`src/rtl/tproc_div_pkg.sv`:
```
// Shared types and helpers for the pipelined divider.
package tproc_div_pkg;

  // Per-operation flags carried alongside the partial remainder/quotient.
  // The full stage record adds tag and datapath fields whose widths depend
  // on the instantiating module's parameters.
  typedef struct packed {
    logic neg_q;
    logic neg_r;
    logic div0;
    logic ovf;
  } div_flags_t;

  // Cycles from the sampling edge to the result edge.
  function automatic int div_latency(input int n_pipe);
    return n_pipe + 1;
  endfunction

endpackage

```
`src/rtl/div_pipe_stage.sv`:
```
// One slice of the restoring divider: STEPS quotient bits, MSB first.
module div_pipe_stage #(
  parameter int DW      = 32,
  parameter int STEPS   = 8,
  parameter int BIT_OFS = 0
) (
  input  logic [DW-1:0] rem_i,
  input  logic [DW-1:0] quo_i,
  input  logic [DW-1:0] dvs_i,
  output logic [DW-1:0] rem_o,
  output logic [DW-1:0] quo_o
);

  logic [DW:0] rem_sh;
  logic [DW:0] diff;

  // Shift in the next dividend bit, trial-subtract, restore on borrow.
  // quo carries unconsumed dividend bits; each consumed bit is replaced
  // in place by its quotient bit. Since rem < divisor, diff[DW] is the borrow.
  always_comb begin
    rem_o  = rem_i;
    quo_o  = quo_i;
    rem_sh = '0;
    diff   = '0;
    for (int s = 0; s < STEPS; s++) begin
      rem_sh = {rem_o, quo_o[DW-1-BIT_OFS-s]};
      diff   = rem_sh - {1'b0, dvs_i};
      if (diff[DW]) begin
        rem_o                 = rem_sh[DW-1:0];
        quo_o[DW-1-BIT_OFS-s] = 1'b0;
      end else begin
        rem_o                 = diff[DW-1:0];
        quo_o[DW-1-BIT_OFS-s] = 1'b1;
      end
    end
  end

endmodule

```
`src/rtl/div_pipe.sv`:
```
// Fully pipelined restoring divider with tags, flush and special-case flags.
module div_pipe
  import tproc_div_pkg::*;
#(
  parameter int DW     = 32,
  parameter int N_PIPE = 4,
  parameter int TW     = 4
) (
  input  logic          clk_i,
  input  logic          rst_ni,
  input  logic          start_i,
  input  logic          signed_i,
  input  logic [DW-1:0] A_i,
  input  logic [DW-1:0] B_i,
  input  logic [TW-1:0] tag_i,
  input  logic          flush_i,
  output logic          ready_o,
  output logic          busy_o,
  output logic          valid_o,
  output logic [DW-1:0] quotient_o,
  output logic [DW-1:0] remainder_o,
  output logic [TW-1:0] tag_o,
  output logic          div0_o,
  output logic          ovf_o
);

  localparam int STEPS = DW / N_PIPE;
  // Input register plus one register behind every division stage.
  localparam int NREC = div_latency(N_PIPE);
  localparam logic [DW-1:0] MIN_NEG = {1'b1, {(DW-1){1'b0}}};

  if ((DW % N_PIPE) != 0) begin : g_cfg_check
    $error("div_pipe: DW must be a multiple of N_PIPE");
  end

  typedef struct packed {
    div_flags_t    flags;
    logic [TW-1:0] tag;
    logic [DW-1:0] rem;
    logic [DW-1:0] quo;
    logic [DW-1:0] dvs;
  } stage_rec_t;

  logic [NREC-1:0] vld_d, vld_q;
  stage_rec_t      rec_d [NREC];
  stage_rec_t      rec_q [NREC];
  logic [DW-1:0]   stage_rem [N_PIPE];
  logic [DW-1:0]   stage_quo [N_PIPE];

  logic            a_neg, b_neg;
  logic [DW-1:0]   a_mag, b_mag;
  logic [DW-1:0]   q_fix, r_fix;

  logic            ready_d, ready_q;
  logic            valid_d, valid_q;
  logic            div0_d, div0_q;
  logic            ovf_d, ovf_q;
  logic [DW-1:0]   quotient_d, quotient_q;
  logic [DW-1:0]   remainder_d, remainder_q;
  logic [TW-1:0]   tag_d, tag_q;

  // Operand magnitudes and sign information for the input register.
  always_comb begin
    a_neg = signed_i & A_i[DW-1];
    b_neg = signed_i & B_i[DW-1];
    a_mag = a_neg ? -A_i : A_i;
    b_mag = b_neg ? -B_i : B_i;
  end

  for (genvar j = 0; j < N_PIPE; j++) begin : g_stage
    div_pipe_stage #(
      .DW      (DW),
      .STEPS   (STEPS),
      .BIT_OFS (j * STEPS)
    ) u_stage (
      .rem_i (rec_q[j].rem),
      .quo_i (rec_q[j].quo),
      .dvs_i (rec_q[j].dvs),
      .rem_o (stage_rem[j]),
      .quo_o (stage_quo[j])
    );
  end

  // Next valid chain and stage records; a flush kills everything already in flight.
  always_comb begin
    vld_d[0]             = start_i & ready_q;
    rec_d[0].flags.neg_q = a_neg ^ b_neg;
    rec_d[0].flags.neg_r = a_neg;
    rec_d[0].flags.div0  = (B_i == '0);
    rec_d[0].flags.ovf   = signed_i & (A_i == MIN_NEG) & (B_i == '1);
    rec_d[0].tag         = tag_i;
    rec_d[0].rem         = '0;
    rec_d[0].quo         = a_mag;
    rec_d[0].dvs         = b_mag;
    for (int j = 0; j < N_PIPE; j++) begin
      vld_d[j+1]     = vld_q[j] & ~flush_i;
      rec_d[j+1]     = rec_q[j];
      rec_d[j+1].rem = stage_rem[j];
      rec_d[j+1].quo = stage_quo[j];
    end
  end

  // Valid chain and ready flag are the only pipeline state that needs reset.
  always_ff @(posedge clk_i or negedge rst_ni) begin
    if (!rst_ni) begin
      vld_q   <= '0;
      ready_q <= 1'b0;
    end else begin
      vld_q   <= vld_d;
      ready_q <= ready_d;
    end
  end

  // Stage data registers load only when an operation enters them.
  always_ff @(posedge clk_i) begin
    for (int j = 0; j < NREC; j++) begin
      if (vld_d[j]) begin
        rec_q[j] <= rec_d[j];
      end
    end
  end

  // Sign-correct the final record; results hold and flags drop between strobes.
  always_comb begin
    ready_d     = 1'b1;
    valid_d     = vld_q[N_PIPE] & ~flush_i;
    q_fix       = rec_q[N_PIPE].flags.neg_q ? -rec_q[N_PIPE].quo : rec_q[N_PIPE].quo;
    r_fix       = rec_q[N_PIPE].flags.neg_r ? -rec_q[N_PIPE].rem : rec_q[N_PIPE].rem;
    quotient_d  = quotient_q;
    remainder_d = remainder_q;
    tag_d       = tag_q;
    div0_d      = 1'b0;
    ovf_d       = 1'b0;
    if (valid_d) begin
      quotient_d  = rec_q[N_PIPE].flags.div0 ? '1 : q_fix;
      remainder_d = r_fix;
      tag_d       = rec_q[N_PIPE].tag;
      div0_d      = rec_q[N_PIPE].flags.div0;
      ovf_d       = rec_q[N_PIPE].flags.ovf;
    end
  end

  // Output register.
  always_ff @(posedge clk_i or negedge rst_ni) begin
    if (!rst_ni) begin
      valid_q     <= 1'b0;
      quotient_q  <= '0;
      remainder_q <= '0;
      tag_q       <= '0;
      div0_q      <= 1'b0;
      ovf_q       <= 1'b0;
    end else begin
      valid_q     <= valid_d;
      quotient_q  <= quotient_d;
      remainder_q <= remainder_d;
      tag_q       <= tag_d;
      div0_q      <= div0_d;
      ovf_q       <= ovf_d;
    end
  end

  assign ready_o     = ready_q;
  assign busy_o      = (|vld_q) | valid_q;
  assign valid_o     = valid_q;
  assign quotient_o  = quotient_q;
  assign remainder_o = remainder_q;
  assign tag_o       = tag_q;
  assign div0_o      = div0_q;
  assign ovf_o       = ovf_q;

endmodule

```
`config.mk`:
```
export PLATFORM = asap7
export DESIGN_NAME = div_pipe
export DESIGN_NICKNAME = d
export VERILOG_FILES = /design/src/rtl/tproc_div_pkg.sv /design/src/rtl/div_pipe_stage.sv /design/src/rtl/div_pipe.sv
export SDC_FILE = /design/constraint.sdc
export NUM_CORES = 2
export LEC_CHECK = 0
export ABC_CLOCK_PERIOD_IN_PS = 2440
export BUFFER_PORTS_ARGS = -buffer_cell BUFx2_ASAP7_75t_R
export CORE_MARGIN = 1.2
export CORE_UTILIZATION = 50
export CORNER = BC
export CTS_CLUSTER_SIZE = 30
export DETAILED_ROUTE_END_ITERATION = 7
export GPL_TIMING_DRIVEN = 0
export PLACE_DENSITY = 0.68
export SLEW_MARGIN = 20
export SYNTH_ARGS = -nofsm -noshare
export SYNTH_HDL_FRONTEND = slang
export SYNTH_SLANG_ARGS = --single-unit
export TNS_END_PERCENT = 50
```
`constraint.sdc`:
```
# times in ps, capacitances in fF
create_clock -name clk_i -period 2440 [get_ports clk_i]
set_clock_uncertainty 5 [all_clocks]
set_input_delay 244 -clock clk_i [delete_from_list [all_inputs] [get_ports clk_i]]
set_output_delay 244 -clock clk_i [all_outputs]
set_load 1 [all_outputs]
```
==> results.ini <==
[layout]
number_of_fill_cells_in_the_layout = 14480
syn_to_final_growth_pct = 5.340
drive_gt1_share_pct = 47.50
instances_no_fill = 12800
diodes = 0
final_core_util_pct = 52.93
finalNetCount = 12300

[drt]
detailroute.via_count = 118300
drt_first_pass_iters = 5
initial_drc_count = 2892
route.antenna.remaining_nets = 0
via_per_inst = 9.243
wire_per_inst_um = 3.343
post-route-drc-count = 0
wirelength_um = 42800

[floorplan]
die_width_um = 54.69
die_y_um = 54.69
fp.coreArea_mm2 = 0.002721
die_area_mm2 = 0.002991
std_cell_rows = 193
start_util_pct = 50.24
top_level_ports = 146

[grt]
globalRoute.totalOverflow = 0
first_global_vias = 102600
pin_count_of_the_biggest_net_entering_global_routing = 35
total_routing_resource_utilization_after_global_routing_pct = 16.28
grt_first_pass_wirelength_um = 60900

[cts]
cts_tree = built
cts.htree.levels = 1
cts_root_buffer = BUFx16f_ASAP7_75t_R
clockBufferDepth = 3
numClockSinks = 509
clk-insertion-delay-late_ps = 88
numCtsBuffers = 31
clock_pin_slew_worst_setup_and_hold_paths_ps = 18

[yosys]
yosys_register_bits = 509
synth_top_flop_cell = DFFHQNx1_ASAP7_75t_R
synth.distinct_cells = 60
syn_area_mm2 = 0.001367
netlist_instances = 11740
yosys.area.top_type = XNOR2x2_ASAP7_75t_R
warnings_synthesis = 2
async_reset_ff_share_pct = 15.13
synth_area_leaders = XNOR2x2_ASAP7_75t_R 14%, DFFHQNx1_ASAP7_75t_R 9.2%, AND2x2_ASAP7_75t_R 6.2%, NAND2x1_ASAP7_75t_R 6.1%, OA21x2_ASAP7_75t_R 5.9%
yosys.area.top_type_share_pct = 13.60
post-synth-top-count-cell = XNOR2x2_ASAP7_75t_R
synth_seq_area_share_pct = 11.35
synth_top_cells_by_count = 1,159 x XNOR2x2_ASAP7_75t_R, 963 x AND2x2_ASAP7_75t_R, 960 x NAND2x1_ASAP7_75t_R, 847 x AO21x1_ASAP7_75t_R, 791 x OA21x2_ASAP7_75t_R
avgSynthCellArea_um2 = 0.1165

[status]
failed_checks = negative setup slack
outcome = finished, violations left

[flow_run]
cap_violations = 0

[setup_path]
critPathMostFrequentCell = OA211x2_ASAP7_75t_R
timing.setup.critical_path_class = reg -> reg
worst_path_largest_cell_delay_ps = 40
setup.worst_path.start_class = flip-flop
worst_setup_end_kind = flip-flop
critical_path_required_ps = 2499
timing.critical_path.slowest_stage_cell = DFFHQNx1_ASAP7_75t_R
critPathMaxFanout = 9
worst_ep_arrival_time_ps = 2509

[timing]
layout_worst_path_cycle_share_pct = 100.4
post-route-worst-setup-slack_ps = -9.821
final_max_slew_viol_count = 0
rsz_0062_raised_after_global_routing = true
final_count_of_hold_timing_violations = 0
fmaxAchievable_ghz = 0.4082
setup_viol = 27
fin_crit_ps = 2450
relSlewSlack_pct = 53.56
worst-slew-pin-transition_ps = 148.6

[place]
gp_routability_congestion = 0.6615
port_buffers = 145
dp.final_hpwl_um = 35200
dp_cells = 12540

[min_path]
min-delay-path-class = reg -> reg

## worst max-delay path, delay by kind of cell (launching register included)
kind,cells,cell delay [ps]
simple gates,21,411
xor+xnor,11,280
compound gates,54,1140
buf+inv,22,324
flops,1,40
fa+ha+maj,8,168
## metrics by stage
stage	worst slack, ps	area (µm²)	setup TNS, ps	hold WS [ps]
after CTS	-35.19	1435	-855.5	20.97
after detailed placement	-403.0	1402	-25415	30.22
after global placement	-401.6	1401	-24915	29.71
after floorplan	-43.23	1373	-2502	28.65
final	-9.821	1440	-125.2	28.10
after global routing	-65.09	1440	-1923	30.04
## cell families after synthesis
group                    Yosys count  share of synthesized area (%)
AND/OR/NAND/NOR                 4638                          31.79
AO/OA/AOI/OAI                   3322                          28.92
XOR/XNOR                        1418                          16.69
buffers and inverters           1392                          6.702
flip-flops                       509                          11.35
adder cells (fa/ha/maj)          456                          4.542
other                              1                       0.003199
## layer usage
layer,GRT usage [%],up-vias,wire (µm)
M7,0.1530,-,46
M3,35.78,9157,21850
M1,-,42650,-
M2,34.67,65370,14170
M4,3.181,1098,4674
M5,4.811,31,2036
M6,0,10,24
## state kept, by name, indices dropped and copies added (netlist names)
name	count
quotient_o	32
ready_o	1
valid_o	1
vld_q	5
rec_q	432
div0_o	1
tag_o	4
ovf_o	1
remainder_o	32
## worst paths after layout
kind | startpoint | to | slack [ps] | cells past startpoint
max in group asynchronous | rst_ni | quotient_o[12] | 2189 | 2
worst min register to register | rec_q[0][38] | rec_q[0][142] | 28 | 2
worst max register to register | rec_q[0][226] | rec_q[0][390] | -10 | 116
worst min-delay path | rec_q[0][38] | rec_q[0][142] | 28 | 2
worst max-delay path | rec_q[0][226] | rec_q[0][390] | -10 | 116
min in group asynchronous | rst_ni | ready_o | 164 | 1
## repair_timing
item                                    CTS  global route
hold buffers                              0             0
gates cloned                              2             1
setup buffers                           140            75
pin swaps                               133           134
endpoints found under the setup margin   68            66
resized for setup                        58            34
## cell type report
type	count	area [µm²]	share of cell area, %
Clock inverter	23	4.957	0.3442
Multi-Input combinational cell	9834	1122	77.87
Timing Repair Buffer	365	30.62	2.126
Tie cell	78	3.412	0.2369
Clock buffer	35	13.98	0.9709
Buffer	825	68.83	4.779
Tap cell	581	16.94	1.176
Inverter	551	24.68	1.714
Sequential cell	509	155.2	10.78
## layout by cell type (no fill, tap or decap), types with 305 or more instances in the layout
cell type and count:
MAJx2_ASAP7_75t_R 425, AO21x1_ASAP7_75t_R 842, INVx1_ASAP7_75t_R 531, AND2x2_ASAP7_75t_R 959, XNOR2x2_ASAP7_75t_R 1159, NOR2x1_ASAP7_75t_R 305
BUFx2_ASAP7_75t_R 759, AND3x1_ASAP7_75t_R 592, AOI21x1_ASAP7_75t_R 381, BUFx3_ASAP7_75t_R 313, AND4x1_ASAP7_75t_R 314, OR2x2_ASAP7_75t_R 307
DFFHQNx1_ASAP7_75t_R 428, OR3x1_ASAP7_75t_R 509, OA21x2_ASAP7_75t_R 791, NAND2x1_ASAP7_75t_R 955
Power is not shown: default switching activity piles up to over one toggle a cycle in this logic, so the estimate is an artifact.
